[src/rtl/pet2001_pkg.sv]
// Shared constants, types and helpers for the PET 2001 Arty board top.
package pet2001_pkg;

   localparam int unsigned CPU_DIV_NORMAL  = 100;
   localparam int unsigned CPU_DIV_TURBO   = 25;
   localparam int unsigned HEARTBEAT_TICKS = 500_000;
   localparam int unsigned KEYROW_N        = 10;
   localparam int unsigned KEYCOL_N        = 8;
   localparam int unsigned ROWSEL_W        = 4;

   localparam logic [1:0] CVID_SYNC  = 2'b00;
   localparam logic [1:0] CVID_BLACK = 2'b01;
   localparam logic [1:0] CVID_WHITE = 2'b11;

   // Video signals coming out of the core
   typedef struct packed {
      logic pix;
      logic hsync;
      logic vsync;
   } vid_t;

   typedef enum logic [1:0] {RX_IDLE, RX_START, RX_DATA, RX_STOP} rx_state_t;
   typedef enum logic {TX_IDLE, TX_BUSY} tx_state_t;

   // Composite DAC code for one core video sample
   function automatic logic [1:0] cvid_code(input vid_t v);
      if (v.hsync || v.vsync) return CVID_SYNC;
      return v.pix ? CVID_WHITE : CVID_BLACK;
   endfunction

endpackage

[src/rtl/pet2001_if.sv]
// Board-top <-> pet2001_core signal bundle. The board top is the master,
// the core attaches through the slave modport.
interface pet2001_if;
   import pet2001_pkg::*;

   logic                cpu_en;
   logic                core_rst;
   logic                diag;
   logic [7:0]          key_data;
   logic                key_strobe;
   logic [KEYCOL_N-1:0] col;
   vid_t                vid;
   logic [ROWSEL_W-1:0] row_sel;

   modport master (
      output cpu_en, core_rst, diag, key_data, key_strobe, col,
      input  vid, row_sel
   );

   modport slave (
      input  cpu_en, core_rst, diag, key_data, key_strobe, col,
      output vid, row_sel
   );

endinterface

[src/rtl/pet2001_uart.sv]
// 8N1 keyboard receiver with echo transmitter. Bytes arriving while the
// echo is still busy reach the core but are not echoed.
module pet2001_uart
   import pet2001_pkg::*;
#(
   parameter int unsigned CLK_HZ = 100_000_000,
   parameter int unsigned BAUD   = 115_200
) (
   input  logic       clk,
   input  logic       rst_n,
   input  logic       rx,
   output logic       tx,
   output logic [7:0] key_data,
   output logic       key_strobe
);

   localparam int unsigned DIV   = CLK_HZ / BAUD;
   localparam int unsigned HALF  = DIV / 2;
   localparam int unsigned CNT_W = $clog2(DIV + 1);

   rx_state_t        rx_st;
   logic [CNT_W-1:0] rx_cnt;
   logic [2:0]       rx_bit;
   logic [7:0]       rx_sr;
   logic             rx_prev;

   tx_state_t        tx_st;
   logic [CNT_W-1:0] tx_cnt;
   logic [3:0]       tx_bit;
   logic [8:0]       tx_sr;

   // Receiver: falling-edge start, mid-bit recheck and sampling, stop check
   always_ff @(posedge clk or negedge rst_n) begin
      if (!rst_n) begin
         rx_st      <= RX_IDLE;
         rx_cnt     <= '0;
         rx_bit     <= '0;
         rx_sr      <= '0;
         rx_prev    <= 1'b1;
         key_data   <= '0;
         key_strobe <= 1'b0;
      end else begin
         rx_prev    <= rx;
         key_strobe <= 1'b0;
         case (rx_st)
            RX_IDLE: begin
               if (rx_prev && !rx) begin
                  rx_st  <= RX_START;
                  rx_cnt <= '0;
               end
            end
            RX_START: begin
               if (rx_cnt == CNT_W'(HALF - 1)) begin
                  rx_cnt <= '0;
                  rx_bit <= '0;
                  rx_st  <= rx ? RX_IDLE : RX_DATA;
               end else begin
                  rx_cnt <= rx_cnt + CNT_W'(1);
               end
            end
            RX_DATA: begin
               if (rx_cnt == CNT_W'(DIV - 1)) begin
                  rx_cnt <= '0;
                  rx_sr  <= {rx, rx_sr[7:1]};
                  if (rx_bit == 3'd7) rx_st  <= RX_STOP;
                  else                rx_bit <= rx_bit + 3'd1;
               end else begin
                  rx_cnt <= rx_cnt + CNT_W'(1);
               end
            end
            RX_STOP: begin
               if (rx_cnt == CNT_W'(DIV - 1)) begin
                  rx_cnt <= '0;
                  rx_st  <= RX_IDLE;
                  if (rx) begin
                     key_data   <= rx_sr;
                     key_strobe <= 1'b1;
                  end
               end else begin
                  rx_cnt <= rx_cnt + CNT_W'(1);
               end
            end
            default: rx_st <= RX_IDLE;
         endcase
      end
   end

   // Echo transmitter: start bit goes out on the clock after key_strobe
   always_ff @(posedge clk or negedge rst_n) begin
      if (!rst_n) begin
         tx_st  <= TX_IDLE;
         tx     <= 1'b1;
         tx_sr  <= '1;
         tx_cnt <= '0;
         tx_bit <= '0;
      end else begin
         case (tx_st)
            TX_IDLE: begin
               if (key_strobe) begin
                  tx_st  <= TX_BUSY;
                  tx     <= 1'b0;
                  tx_sr  <= {1'b1, key_data};
                  tx_cnt <= '0;
                  tx_bit <= '0;
               end
            end
            TX_BUSY: begin
               if (tx_cnt == CNT_W'(DIV - 1)) begin
                  tx_cnt <= '0;
                  if (tx_bit == 4'd9) begin
                     tx_st <= TX_IDLE;
                  end else begin
                     tx     <= tx_sr[0];
                     tx_sr  <= {1'b1, tx_sr[8:1]};
                     tx_bit <= tx_bit + 4'd1;
                  end
               end else begin
                  tx_cnt <= tx_cnt + CNT_W'(1);
               end
            end
            default: tx_st <= TX_IDLE;
         endcase
      end
   end

endmodule

[src/rtl/pet2001_arty.sv]
// Arty board top for the PET 2001 emulator: CPU clock enable, reset and
// button handling, heartbeat LED and board I/O. The core attaches through
// the pet2001_if port. Define PET_REAL_EN for real-PET video and matrix
// keyboard; otherwise composite video and a UART keyboard are built.
module pet2001_arty
   import pet2001_pkg::*;
#(
   parameter int unsigned CLK_HZ          = 100_000_000,
   parameter int unsigned BAUD            = 115_200,
   parameter int unsigned DEBOUNCE_CYCLES = 1_000_000,
   parameter int unsigned HB_TICKS        = HEARTBEAT_TICKS
) (
   input  logic                CLK,
   input  logic                RST_N,
   input  logic [2:0]          SW,
   input  logic                BTN,
   output logic                LED,
   pet2001_if.master           core,
`ifdef PET_REAL_EN
   output logic                PET_VID_DATA_N,
   output logic                PET_VID_HORZ_N,
   output logic                PET_VID_VERT_N,
   output wire [KEYROW_N-1:0]  KEYROW,
   input  logic [KEYCOL_N-1:0] KEYCOL
`else
   output logic [1:0]          CVID,
   input  logic                UART_TXD_IN,
   output logic                UART_RXD_OUT
`endif
);

   localparam int unsigned DIV_W = $clog2(CPU_DIV_NORMAL);
   localparam int unsigned HB_W  = $clog2(HB_TICKS + 1);
   localparam int unsigned DB_W  = $clog2(DEBOUNCE_CYCLES + 1);

   logic [1:0]       rst_sync;
   logic             rst_n;
   logic [2:0]       sw_m, sw_s;
   logic             btn_m, btn_s;
   logic             btn_db;
   logic [DB_W-1:0]  db_cnt;
   logic [DIV_W-1:0] div_cnt, div_last;
   logic             cpu_en;
   logic [HB_W-1:0]  hb_cnt;
   logic             core_rst_q;
   logic             diag_q;

   // Reset assertion is asynchronous, release goes through two flops
   always_ff @(posedge CLK or negedge RST_N) begin
      if (!RST_N) rst_sync <= 2'b00;
      else        rst_sync <= {rst_sync[0], 1'b1};
   end
   assign rst_n = rst_sync[1];

   // Switch and button synchronisers
   always_ff @(posedge CLK or negedge rst_n) begin
      if (!rst_n) begin
         sw_m  <= '0;
         sw_s  <= '0;
         btn_m <= 1'b0;
         btn_s <= 1'b0;
      end else begin
         sw_m  <= SW;
         sw_s  <= sw_m;
         btn_m <= BTN;
         btn_s <= btn_m;
      end
   end

   // Button debounce: a new level must persist DEBOUNCE_CYCLES clocks
   always_ff @(posedge CLK or negedge rst_n) begin
      if (!rst_n) begin
         db_cnt <= '0;
         btn_db <= 1'b0;
      end else if (btn_s == btn_db) begin
         db_cnt <= '0;
      end else if (db_cnt == DB_W'(DEBOUNCE_CYCLES - 1)) begin
         btn_db <= btn_s;
         db_cnt <= '0;
      end else begin
         db_cnt <= db_cnt + DB_W'(1);
      end
   end

   // Core reset and diag pass-through
   always_ff @(posedge CLK or negedge rst_n) begin
      if (!rst_n) begin
         core_rst_q <= 1'b1;
         diag_q     <= 1'b0;
      end else begin
         core_rst_q <= btn_db;
         diag_q     <= sw_s[2];
      end
   end

   // CPU clock-enable divider; pause/turbo are picked up at each wrap
   always_ff @(posedge CLK or negedge rst_n) begin
      if (!rst_n) begin
         div_cnt  <= '0;
         div_last <= DIV_W'(CPU_DIV_NORMAL - 1);
         cpu_en   <= 1'b0;
      end else begin
         cpu_en <= 1'b0;
         if (div_cnt == div_last) begin
            div_cnt  <= '0;
            div_last <= sw_s[1] ? DIV_W'(CPU_DIV_TURBO - 1) : DIV_W'(CPU_DIV_NORMAL - 1);
            cpu_en   <= !sw_s[0];
         end else begin
            div_cnt <= div_cnt + DIV_W'(1);
         end
      end
   end

   // Heartbeat: toggle LED every HB_TICKS CPU enables
   always_ff @(posedge CLK or negedge rst_n) begin
      if (!rst_n) begin
         hb_cnt <= '0;
         LED    <= 1'b0;
      end else if (cpu_en) begin
         if (hb_cnt == HB_W'(HB_TICKS - 1)) begin
            hb_cnt <= '0;
            LED    <= ~LED;
         end else begin
            hb_cnt <= hb_cnt + HB_W'(1);
         end
      end
   end

   assign core.cpu_en   = cpu_en;
   assign core.core_rst = core_rst_q;
   assign core.diag     = diag_q;

`ifdef PET_REAL_EN
   logic [KEYCOL_N-1:0] col_m, col_n;
   logic [ROWSEL_W-1:0] row_q;
   logic                row_drv;

   // Active-low video, one clock behind the core
   always_ff @(posedge CLK or negedge rst_n) begin
      if (!rst_n) begin
         PET_VID_DATA_N <= 1'b1;
         PET_VID_HORZ_N <= 1'b1;
         PET_VID_VERT_N <= 1'b1;
      end else begin
         PET_VID_DATA_N <= ~core.vid.pix;
         PET_VID_HORZ_N <= ~core.vid.hsync;
         PET_VID_VERT_N <= ~core.vid.vsync;
      end
   end

   // Row select register and column synchroniser (inverted for the core)
   always_ff @(posedge CLK or negedge rst_n) begin
      if (!rst_n) begin
         row_q   <= '0;
         row_drv <= 1'b0;
         col_m   <= '0;
         col_n   <= '1;
      end else begin
         row_q   <= core.row_sel;
         row_drv <= core.row_sel < ROWSEL_W'(KEYROW_N);
         col_m   <= KEYCOL;
         col_n   <= ~col_m;
      end
   end

   // Open-drain style rows: only the selected row is driven
   for (genvar i = 0; i < KEYROW_N; i++) begin : g_row
      assign KEYROW[i] = (row_drv && row_q == ROWSEL_W'(i)) ? 1'b1 : 1'bz;
   end

   assign core.col        = col_n;
   assign core.key_data   = '0;
   assign core.key_strobe = 1'b0;
`else
   logic       rx_m, rx_s;
   logic [7:0] key_data;
   logic       key_strobe;
   logic       unused_row_sel;

   // Composite DAC code, one clock behind the core
   always_ff @(posedge CLK or negedge rst_n) begin
      if (!rst_n) CVID <= CVID_BLACK;
      else        CVID <= cvid_code(core.vid);
   end

   // Serial input synchroniser; line idles high
   always_ff @(posedge CLK or negedge rst_n) begin
      if (!rst_n) begin
         rx_m <= 1'b1;
         rx_s <= 1'b1;
      end else begin
         rx_m <= UART_TXD_IN;
         rx_s <= rx_m;
      end
   end

   pet2001_uart #(
      .CLK_HZ (CLK_HZ),
      .BAUD   (BAUD)
   ) u_uart (
      .clk        (CLK),
      .rst_n      (rst_n),
      .rx         (rx_s),
      .tx         (UART_RXD_OUT),
      .key_data   (key_data),
      .key_strobe (key_strobe)
   );

   assign core.key_data   = key_data;
   assign core.key_strobe = key_strobe;
   assign core.col        = '1;
   assign unused_row_sel  = ^core.row_sel;
`endif

endmodule

[src/flat_wrapper.sv]
// flat-port wrapper written by rule: the top's interface ports become plain ports
module pet2001_arty_flat import pet2001_pkg::*;
#(
   parameter int unsigned CLK_HZ          = 100_000_000,
   parameter int unsigned BAUD            = 115_200,
   parameter int unsigned DEBOUNCE_CYCLES = 1_000_000,
   parameter int unsigned HB_TICKS        = HEARTBEAT_TICKS
)
  (CLK, RST_N, SW, BTN, LED, CVID, UART_TXD_IN, UART_RXD_OUT, core_cpu_en, core_core_rst, core_diag, core_key_data, core_key_strobe, core_col, core_vid, core_row_sel);
  pet2001_if core_i ();
  input  logic CLK;
  input  logic RST_N;
  input  logic [2:0] SW;
  input  logic BTN;
  output logic LED;
  output logic [1:0] CVID;
  input  logic UART_TXD_IN;
  output logic UART_RXD_OUT;
  output wire logic [$bits(core_i.cpu_en)-1:0] core_cpu_en;
  output wire logic [$bits(core_i.core_rst)-1:0] core_core_rst;
  output wire logic [$bits(core_i.diag)-1:0] core_diag;
  output wire logic [$bits(core_i.key_data)-1:0] core_key_data;
  output wire logic [$bits(core_i.key_strobe)-1:0] core_key_strobe;
  output wire logic [$bits(core_i.col)-1:0] core_col;
  input wire logic [$bits(core_i.vid)-1:0] core_vid;
  input wire logic [$bits(core_i.row_sel)-1:0] core_row_sel;
  assign core_cpu_en = core_i.cpu_en;
  assign core_core_rst = core_i.core_rst;
  assign core_diag = core_i.diag;
  assign core_key_data = core_i.key_data;
  assign core_key_strobe = core_i.key_strobe;
  assign core_col = core_i.col;
  assign core_i.vid = core_vid;
  assign core_i.row_sel = core_row_sel;
  pet2001_arty #(.CLK_HZ(CLK_HZ), .BAUD(BAUD), .DEBOUNCE_CYCLES(DEBOUNCE_CYCLES), .HB_TICKS(HB_TICKS)) u_core (.CLK(CLK), .RST_N(RST_N), .SW(SW), .BTN(BTN), .LED(LED), .core(core_i), .CVID(CVID), .UART_TXD_IN(UART_TXD_IN), .UART_RXD_OUT(UART_RXD_OUT));
endmodule
[config.mk]
export PLATFORM = ihp-sg13g2
export DESIGN_NAME = pet2001_arty_flat
export DESIGN_NICKNAME = d
export VERILOG_FILES = /design/src/rtl/pet2001_pkg.sv /design/src/rtl/pet2001_if.sv /design/src/rtl/pet2001_uart.sv /design/src/rtl/pet2001_arty.sv /design/src/flat_wrapper.sv
export SDC_FILE = /design/constraint.sdc
export NUM_CORES = 1
export LEC_CHECK = 0
export BUFFER_PORTS_ARGS = -buffer_cell sg13g2_buf_4
export CAP_MARGIN = 20
export CORE_ASPECT_RATIO = 1.75
export CORE_MARGIN = 25
export CORE_UTILIZATION = 46
export CTS_CLUSTER_SIZE = 6
export DETAILED_ROUTE_END_ITERATION = 8
export PLACE_DENSITY = 0.66
export SLEW_MARGIN = 20
export SYNTH_ARGS = -nofsm -noshare
export SYNTH_HDL_FRONTEND = slang
export SYNTH_SLANG_ARGS = --single-unit
[constraint.sdc]
create_clock -name CLK -period 3.8 [get_ports CLK]
set_input_delay 0.76 -clock CLK [delete_from_list [all_inputs] [get_ports CLK]]
set_output_delay 0.76 -clock CLK [all_outputs]
set_load 0.01 [all_outputs]
# Word-level counts from Yosys, hierarchy flattened
# Index checks and enable logic that the tools add are counted.
[word_totals] reg_bits=130 in_bits=14 word_cells=121
[op_classes] addsub=7 eq_ne=21 n_mux=47 n_bitwise=3 reduce_logical=14
[op_table] op="$mux W10" n=5
[op_table] op="$mux W20" n=2
[op_table] op="$pmux W10 S3" n=1
[op_table] op="$mux W9" n=3
[op_table] op="$add A10 B1 Y10 const B" n=2
[op_table] op="$add A20 B1 Y20 const B" n=1
[op_table] op="$eq A10 B10 Y1 const B" n=2
[op_table] op="$eq A20 B20 Y1 const B" n=1
[op_table] op="$pmux W10 S2" n=1
[op_table] op="$add A19 B1 Y19 const B" n=1
[op_table] op="$eq A19 B19 Y1 const B" n=1
[op_table] op="$mux W19" n=1
[op_table] op="$mux W2" n=9
[op_table] op="$pmux W9 S2" n=1
[op_table] op="$ne A2 B2 Y1 const B" n=8
[op_table] op="$mux W7" n=2
[op_table] op="$mux W4" n=3
[op_table] op="$mux W1" n=11
[op_table] op="$eq A10 B9 Y1 const B" n=1
[op_table] op="$mux W3" n=3
[op_table] op="$pmux W2 S4" n=1
[op_table] op="$pmux W4 S2" n=1
[op_table] op="$add A7 B1 Y7 const B" n=1
[op_table] op="$eq A7 B7 Y1" n=1
[op_table] op="21 further kinds" n=29

# Logic depth before layout (Yosys ltp)
# Gate-level depths: netlist of the first run.
[logic_depth] ltp_word=4 mapped_depth=7 depth_no_buf=5

# Hierarchy
# Synthesis of the first run repeated with hierarchy kept, for this count alone.
[hier_totals] hier_cells=527 area_unflattened_um2=10169.6
[by_module_without_submodules] module="pet2001_arty" instances=1 cells_per_inst=257 area_per_inst_um2=5218.2 seq_area_each_um2=3282.2
[by_module_without_submodules] module="pet2001_uart" instances=1 cells_per_inst=270 area_per_inst_um2=4951.5 seq_area_each_um2=2792.4

# Worst setup path before layout of the first run
# No wires, ideal clock.
[synth_timing] path_type="register to register" startpoint="reg u_core.u_uart.tx_cnt[0]" endpoint="reg u_core.u_uart.tx_sr[0]" arrival_time_ns=1.003 required_time_ns=3.678 path_slack_ns=2.675 path_stages_with_launch=7 synth_period_minus_slack_ns=1.125 path_cell_list="dfrbpq_1 -> buf_8 -> nand3b_1 -> or4_1 -> a21oi_2 -> buf_8 -> mux2_1"
[synth_via] elab_chain_len=3
[synth_rtl] item="start: declaration" line_no="pet2001_uart.sv:28" rtl="logic [CNT_W-1:0] tx_cnt;"
[synth_rtl] item="start signal: assignment" line_no="pet2001_uart.sv:118" rtl="tx_cnt <= tx_cnt + CNT_W'(1);"
[synth_rtl] item="$eq A10 B10 Y1" line_no="pet2001_uart.sv:108" rtl="if (tx_cnt == CNT_W'(DIV - 1)) begin"
[synth_rtl] item="$ne A2 B1 Y1 (no line)"
[synth_rtl] item="$reduce_and A3 Y1 (no line)"
[synth_rtl] item="end signal: assignment" line_no="pet2001_uart.sv:102" rtl="tx_sr <= {1'b1, key_data};"
[synth_rtl] item="end signal: assignment" line_no="pet2001_uart.sv:114" rtl="tx_sr <= {1'b1, tx_sr[8:1]};"
[synth_rtl] item="end: declaration" line_no="pet2001_uart.sv:30" rtl="logic [8:0] tx_sr;"
# Every way passes these cells.
# A chain may end at the register's enable or synchronous reset.

# Worst setup path in the final report of the first run
[layout_timing] startpoint="reg u_core.cpu_en (netlist: u_core.core.cpu_en)" endpoint="out core_cpu_en"
[layout_lines] item="start: declaration" line_no="pet2001_arty.sv:43" rtl="logic cpu_en;"
[layout_lines] item="start signal: assignment" line_no="pet2001_arty.sv:107" rtl="cpu_en <= !sw_s[0];"
[layout_lines] item="end: declaration" line_no="flat_wrapper.sv:19" rtl="output wire logic [$bits(core_i.cpu_en)-1:0] core_cpu_en;"
# No word-level cell between the ends.

==> qor.yml, run 1 <==
worst_setup_path:
  cell_with_the_biggest_individual_delay_on_the_critical_path: "sg13g2_dfrbpq_1"
  cp.required_ns: 3.04
  regToRegSetupSlack_ns: 2.32
  cp_num_buf_inv: 1
  startpoint_type: "register"
  cpPeakStageDelay_ns: 0.25
  reg2reg_from: "u_core.db_cnt[1]$_DFF_PN0_"
  worst-path-max-fanout: 6
  cp_top_family: "flip-flops"
  path_cells: "buf_4"
  reg2reg_to: "u_core.db_cnt[16]$_DFF_PN0_"
  end_kind: "output pin"
  worst_ep_arrival_time_ns: 0.75
  worst-setup-path-type: "register to output pin"
  r2r.worst_path.cells: 5
drt:
  drt-vias-per-instance: 6.27
  wire_per_inst_um: 24.4
  drt_pre_antenna_iters: 4
  vias: 3847
  metal3_routed_length_um: 5920
  metal4_wirelength_um: 228
  drtAntennaViolNets: 0
  detail_route.wirelength.metal2_um: 8840
  drcViolationCount: 0
  wirelength_um: 15000
  dr.first_iter.drc_count: 238
cells_and_area:
  n_antenna_cell: 0
  layout-drive-gt1-share: 0.135
  finish.instance_area_um2: 12100
  mostFrequentLayoutCell: "sg13g2_dfrbpq_1"
  syn_to_final_growth_pct: 18.4
  final_nets: 626
  n_fill_cell: 1107
  end_of_flow_core_utilization: 0.561
  finish.cell_count_without_fillers: 614
  layout.cells.most_common_list: "124 x sg13g2_dfrbpq_1, 56 x sg13g2_nor2_1, 41 x sg13g2_nand2_1"
sta:
  final.setup_skew_ns: 0.00932
  slew-limit-headroom: 0.813
  fanout_violations: 1
  hold_slack_ns: 0.190
  period_share: 0.398
  rsz0062_at_grt: "no"
  final_hold_viol_count: 0
  max_freq_mhz: 661
  period_minus_slack_ns: 1.51
  final-setup-viol-count: 0
  fin_tns_setup_ns: 0
  max_slew.worst_pin.slew_ns: 0.469
  final-max-slew-violation-count: 0
  timing.final.ws_setup_ns: 2.29
synth:
  ys_ff_latch: 124
  yosysWarnings: 1
  synth.yosys.seq_area_share: 0.595
  synthFlopType: "sg13g2_dfrbpq_1"
  yosysUniqueCellTypes: 35
  synthCells: 530
  syn-cell-area_um2: 10200
  synth_area_per_cell_um2: 19.3
global_routing:
  pin_count_of_the_biggest_net_entering_global_routing: 17
  grt_pass1_wl_um: 25300
  grt_overflow_total: 0
  antenna_found_initial: 0
  grt_pass1_vias: 4052
  global_route.usage.total: 0.0539
flow_run:
  drv_cap: 0
pwr:
  total_net_switching_power_uw: 568
  fraction_of_power_spent_switching_nets: 0.154
  totalPowerFinal_mw: 3.68
  power.internal_mw: 3.11
  peakVddDrop_uv: 4820
  power.share.sequential: 0.503
  power_density_over_cell_area_nw_per_um2: 304
  power.share.combinational: 0.027
  total_leakage_power_nw: 678
  clockPowerShare: 0.470
clocking:
  clkSlewWorstSetupHoldPaths_ns: 0.02
  cts_tree: "built"
  cts.sink_count: 124
  clock_path_buffers: 3
  hold_buffers: 0
  resized_after_cts: 0
  ctsRootBufferMaster: "sg13g2_buf_8"
  cts_buf_count: 49
  htree_levels: 5
  clk-insertion-delay-late_ns: 0.37
  post-cts-setup-buffer-count: 0
die:
  floorplan.die.height_um: 247
  floorplan.tapcells: 0
  design.die.area_um2: 40200
  die_w_um: 163
  floorplan.initialDensity: 0.474
  std_cell_rows: 51
  design.core.area_um2: 21600
  ios: 38
placement:
  place.gp.congestion: 0.487
  port_buffers: 25
  placed_cells_incl_taps: 561
  placed_area_um2: 10600
  place.detailed.hpwl_um: 10700
  post_place_setup_slack_ns: 2.32
hold_path:
  worstHoldStart: "u_core.sw_m[0]$_DFF_PN0_"
  timing.hold.worst_path_depth: 0
  hp-class: "register to register"
  min_to: "u_core.sw_s[0]$_DFF_PN0_"
status:
  violations_in_the_final_reports: "fanout limit"
  run_status: "finished with violations"
-- per-layer routing --
metal / track usage / up-vias / share of wire
Metal5: 0 / - / 0
Metal4: 0.000556 / 0 / 0.015
Metal3: 0.0760 / 45 / 0.40
Metal2: 0.147 / 1757 / 0.59
Metal1: - / 2045 / -
-- flip-flops by register name (all words and copies together), names as in the netlist, 2 cells and up --
name                    flops
u_core.CVID                 2
u_core.db_cnt              20
u_core.div_cnt              7
u_core.div_last             2
u_core.hb_cnt              19
u_core.rst_sync             2
u_core.sw_m                 3
u_core.sw_s                 3
u_core.u_uart.key_data      8
u_core.u_uart.rx_bit        3
u_core.u_uart.rx_cnt       10
u_core.u_uart.rx_sr         8
u_core.u_uart.rx_st         2
u_core.u_uart.tx_bit        4
u_core.u_uart.tx_cnt       10
u_core.u_uart.tx_sr         8
-- Yosys cell counts, drive strengths merged, types with 4 or more instances --
cell / number / area, um^2
a21oi: 8 / 78.0
and2: 8 / 72.6
and4: 4 / 58.1
buf: 32 / 288
dfrbpq: 124 / 6070
inv: 26 / 142
mux2: 26 / 472
nand2: 41 / 298
nand2b: 13 / 123
nand3: 22 / 200
nand3b: 5 / 63.5
nand4: 19 / 207
nor2: 58 / 428
nor2b: 7 / 63.5
nor3: 12 / 123
nor4: 12 / 163
o21ai: 40 / 363
or2: 6 / 54.4
xnor2: 35 / 508
xor2: 17 / 247
-- final cells by class --
class,count,area [um^2],area share
Sequential cell,124,6070,0.502
Inverter,26,142,0.0117
Clock buffer,49,1500,0.124
Multi-Input combinational cell,347,3710,0.306
Clock inverter,4,21.8,0.00180
Tie cell,9,65.3,0.00540
Timing Repair Buffer,55,581,0.0480
-- worst max-delay path by stage --
stage                                             start  slack, ns                                    end  cells past startpoint
finish                     u_core.core.cpu_en$_DFF_PN0_       2.29                            core_cpu_en                      1
global route                 u_core.db_cnt[0]$_DFF_PN0_       2.15            u_core.db_cnt[16]$_DFF_PN0_                      5
CTS                        u_core.core.cpu_en$_DFF_PN0_       2.26                            core_cpu_en                      1
detailed placement           u_core.db_cnt[0]$_DFF_PN0_       2.32             u_core.db_cnt[9]$_DFF_PN0_                      5
global placement    u_core.u_uart.rx_cnt[3]$_DFFE_PN0P_       2.36  u_core.u_uart.key_data[2]$_DFFE_PN0P_                      6
floorplan                  u_core.rst_sync[1]$_DFF_PN0_       1.36               u_core.CVID[0]$_DFF_PN1_                      0
-- power groups by stage --
stage	sequential, mW	clock, mW	combinational [mW]
floorplan	1.87	0	0.0650
global placement	1.86	0	0.0943
detailed placement	1.86	0	0.0971
CTS	1.85	1.75	0.0973
global route	1.86	1.82	0.111
finish	1.85	1.73	0.0978
-- cells by family (layout without fill, tap and decap cells) --
group	Yosys count	in the layout	share of synthesized area
and+or+nand+nor	213	213	0.189
other	1	9	0.000710
AOI/OAI and AO/OA	56	56	0.0531
xor gates and xnor gates	52	52	0.0739
muxes	26	26	0.0462
buffers and inverters	58	134	0.0421
DFF	124	124	0.595
No activity file was read; power rests on OpenSTA's default activity.
==> run 2: changes to the inputs <==
--- a/config.mk
+++ b/config.mk
@@ -5,6 +5,7 @@
 export SDC_FILE = /design/constraint.sdc
 export NUM_CORES = 1
 export LEC_CHECK = 0
+export ABC_AREA = 1
 export BUFFER_PORTS_ARGS = -buffer_cell sg13g2_buf_4
 export CAP_MARGIN = 20
 export CORE_ASPECT_RATIO = 1.75
==> constraint.sdc (replaced) <==
create_clock -name CLK -period 1.45 [get_ports CLK]
set_input_delay 0.29 -clock CLK [delete_from_list [all_inputs] [get_ports CLK]]
set_output_delay 0.29 -clock CLK [all_outputs]
set_load 0.01 [all_outputs]
==> run 2 against run 1 <==
The run ends with fanout limit, setup timing unresolved; clock skew down 0.0011 ns; sequential power grew to 2.6 times the previous value; global-route usage is 0.32 points higher; routed wire length increased by 5.5%; total power grew to 2.7 times the previous value; first-iteration DRC count shrank 4.6%; synthesized cell count up 8.5%; cell count increased by 21%; worst setup slack got worse by 2.3 ns; critical path depth rose by 11; via count is 8.6% higher; largest cell class unchanged; highest routed layer unchanged.
==> qor.yml, run 2 <==
cells_and_area:
  n_antenna_cell: 0
  layout-drive-gt1-share: 0.164
  seqCellArea_um2: 6090
  final_nets: 751
  n_fill_cell: 1020
  largest_register: "u_core.db_cnt"
  mostFrequentLayoutCell: "sg13g2_dfrbpq_1"
  top_regs: "u_core.db_cnt: 20 flops, u_core.hb_cnt: 19 flops"
  syn_to_final_growth_pct: 27.4
  multi_input_comb_area_um2: 3200
  finish.instance_area_um2: 12500
  largest_register_ffs: 20
  layout.cells.most_common_list: "116 x sg13g2_dfrbpq_1, 89 x sg13g2_inv_1, 88 x sg13g2_buf_1"
placement:
  place.gp.congestion: 0.500
  placed_area_um2: 10600
  post_place_setup_slack_ns: -0.0517
  port_buffers: 25
  place.detailed.hpwl_um: 11300
drt:
  wirelength_um: 15800
  wire_per_inst_um: 21.4
  dr.first_iter.drc_count: 227
  drt_pre_antenna_iters: 4
  metal4_wirelength_um: 413
  drt-vias-per-instance: 5.64
  drtAntennaViolNets: 0
  detail_route.wirelength.metal2_um: 9550
  drcViolationCount: 0
  vias: 4177
  metal3_routed_length_um: 5840
global_routing:
  antenna_found_initial: 0
  pin_count_of_the_biggest_net_entering_global_routing: 17
  grt_overflow_total: 0
  grt_pass1_vias: 4195
  global_route.usage.total: 0.0572
  grt_pass1_wl_um: 26000
synth:
  synthCells: 575
  syn-cell-area_um2: 9800
  yosysWarnings: 1
  synth.yosys.seq_area_share: 0.620
  ys_ff_latch: 124
  ys_top_cells_by_area: "sg13g2_dfrbpq_1 62%, sg13g2_nor2_1 5.6%, sg13g2_inv_1 4.9%"
  synthFlopType: "sg13g2_dfrbpq_1"
  post-synth-top-area-fraction: 0.620
  yosysUniqueCellTypes: 28
  synth.cells.most_frequent: "124 x sg13g2_dfrbpq_1, 89 x sg13g2_inv_1, 76 x sg13g2_nor2_1"
  synth_top_area_cell: "sg13g2_dfrbpq_1"
  synth_area_per_cell_um2: 17.0
  yosys.cell_count.top_type: "sg13g2_dfrbpq_1"
clocking:
  htree_levels: 5
  cts_tree: "built"
  clkSlewWorstSetupHoldPaths_ns: 0.02
  ctsRootBufferMaster: "sg13g2_buf_8"
  cts_buf_count: 49
  clock_path_buffers: 3
  clk-insertion-delay-late_ns: 0.37
  cts.sink_count: 124
pwr:
  total_net_switching_power_mw: 1.59
  power.internal_mw: 8.19
  total_leakage_power_nw: 606
  totalPowerFinal_mw: 9.78
  power.share.combinational: 0.044
  power.share.sequential: 0.493
  peakVddDrop_uv: 10600
  power_density_over_cell_area_nw_per_um2: 783
  clockPowerShare: 0.463
  fraction_of_power_spent_switching_nets: 0.162
sta:
  period_share: 1.03
  timing.final.ws_setup_ns: -0.0451
  fin_tns_setup_ns: -0.160
  slew-limit-headroom: 0.902
  fanout_violations: 1
  final.setup_skew_ns: 0.00822
  max_slew.worst_pin.slew_ns: 0.245
  final-max-slew-violation-count: 0
  period_minus_slack_ns: 1.50
  final-setup-viol-count: 6
  max_freq_mhz: 669
  final_hold_viol_count: 0
  rsz0062_at_grt: "yes"
worst_setup_path:
  regToRegSetupSlack_ns: -0.05
  cpPeakStageDelay_ns: 0.19
  cell_with_the_biggest_individual_delay_on_the_critical_path: "sg13g2_dfrbpq_2"
  path_cells: "nand2_2 > nor3_2 > nand4_1 > nor3_2 > nand3_1 > nor3_2 > nand3_1 > buf_2 > nor2_2 > and2_1 > nor2_2 > nor3_2"
  end_kind: "register"
  worst-path-max-fanout: 2
  crit_top_cell: "sg13g2_nor3_2"
  cp.required_ns: 1.68
  cp_top_family: "simple AND/OR/NAND/NOR gates"
  worst_ep_arrival_time_ns: 1.73
  worst-setup-path-type: "register to register"
  reg2reg_to: "u_core.db_cnt[17]$_DFF_PN0_"
  cp_num_buf_inv: 1
  startpoint_type: "register"
  r2r.worst_path.cells: 12
  reg2reg_from: "u_core.db_cnt[1]$_DFF_PN0_"
die:
  design.die.area_um2: 39000
  floorplan.initialDensity: 0.474
  floorplan.tapcells: 0
  ios: 38
  floorplan.die.height_um: 243
  std_cell_rows: 50
  design.core.area_um2: 20700
  die_w_um: 160
hold_path:
  min_to: "u_core.rx_m$_DFF_PN1_"
  hp-class: "input pin to register"
  worstHoldStart: "UART_TXD_IN"
  timing.hold.worst_path_depth: 2
status:
  violations_in_the_final_reports: "fanout limit, setup timing"
  run_status: "finished with violations"
flow_run:
  drv_cap: 0
## run 2: power groups by stage
stage | logic, mW | clock network, mW | registers, mW
after floorplan | 0.273 | 0 | 4.87
after global placement | 0.407 | 0 | 4.84
after detailed placement | 0.417 | 0 | 4.85
after CTS | 0.428 | 4.59 | 4.82
after global routing | 0.489 | 4.73 | 4.83
final | 0.433 | 4.53 | 4.82
## run 2: what timing repair did
item                                    4_1_cts  5_1_grt
pin swaps                                     1        7
hold buffers                                  2        2
gates resized for setup                       5       24
gates cloned                                  0        0
setup buffers                                 4       19
endpoints found under the setup margin        8       15
hold endpoints to repair                      2        2
## run 2: how the worst max path moves through the flow
| stage | from | endpoint | slack (ns) | cells after the start |
|---|---|---|---|---|
| floorplan | u_core.core.cpu_en$_DFF_PN0_ | u_core.hb_cnt[18]$_DFFE_PN0P_ | -0.27 | 11 |
| global placement | u_core.db_cnt[1]$_DFF_PN0_ | u_core.db_cnt[19]$_DFF_PN0_ | -0.01 | 11 |
| detailed placement | u_core.db_cnt[1]$_DFF_PN0_ | u_core.db_cnt[19]$_DFF_PN0_ | -0.05 | 11 |
| CTS | u_core.core.cpu_en$_DFF_PN0_ | u_core.hb_cnt[18]$_DFFE_PN0P_ | -0.05 | 11 |
| global route | u_core.core.cpu_en$_DFF_PN0_ | u_core.hb_cnt[18]$_DFFE_PN0P_ | -0.20 | 11 |
| finish | u_core.db_cnt[1]$_DFF_PN0_ | u_core.db_cnt[17]$_DFF_PN0_ | -0.05 | 12 |
## run 2: layer usage
metal,global-route usage,part of all wire,vias to the layer above
Metal1,-,-,2289
Metal4,0.000234,0.026,0
Metal5,0,0,-
Metal2,0.164,0.60,1815
Metal3,0.0756,0.37,73
## run 2: metrics by stage
| stage | utilization | hold slack, ns | instances |
|---|---|---|---|
| after CTS | 0.591 | 0.000384 | 720 |
| after floorplan | - | 0.184 | 583 |
| after global routing | 0.604 | 0.0359 | 740 |
| after detailed placement | 0.514 | 0.184 | 660 |
| final | 0.604 | 0.0588 | 740 |
| after global placement | 0.514 | 0.185 | 660 |
## run 2: cell type report
class,count,area share
flip-flops and latches,124,0.488
multi-input cells,343,0.256
clock buffers,50,0.121
repair buffers,121,0.0889
inverters,89,0.0397
tie cells,9,0.00523
clock inverters,4,0.00174
## run 2: logic make-up (layout without fill, tap and decap cells)
logic type,after synthesis,in the layout,synth area share
XOR/XNOR,13,13,0.0193
other,1,9,0.000740
multiplexers,2,2,0.00370
flip-flops,124,124,0.620
buffers and inverters,107,264,0.0628
AO/OA/AOI/OAI,82,82,0.0800
AND/OR/NAND/NOR,246,246,0.214
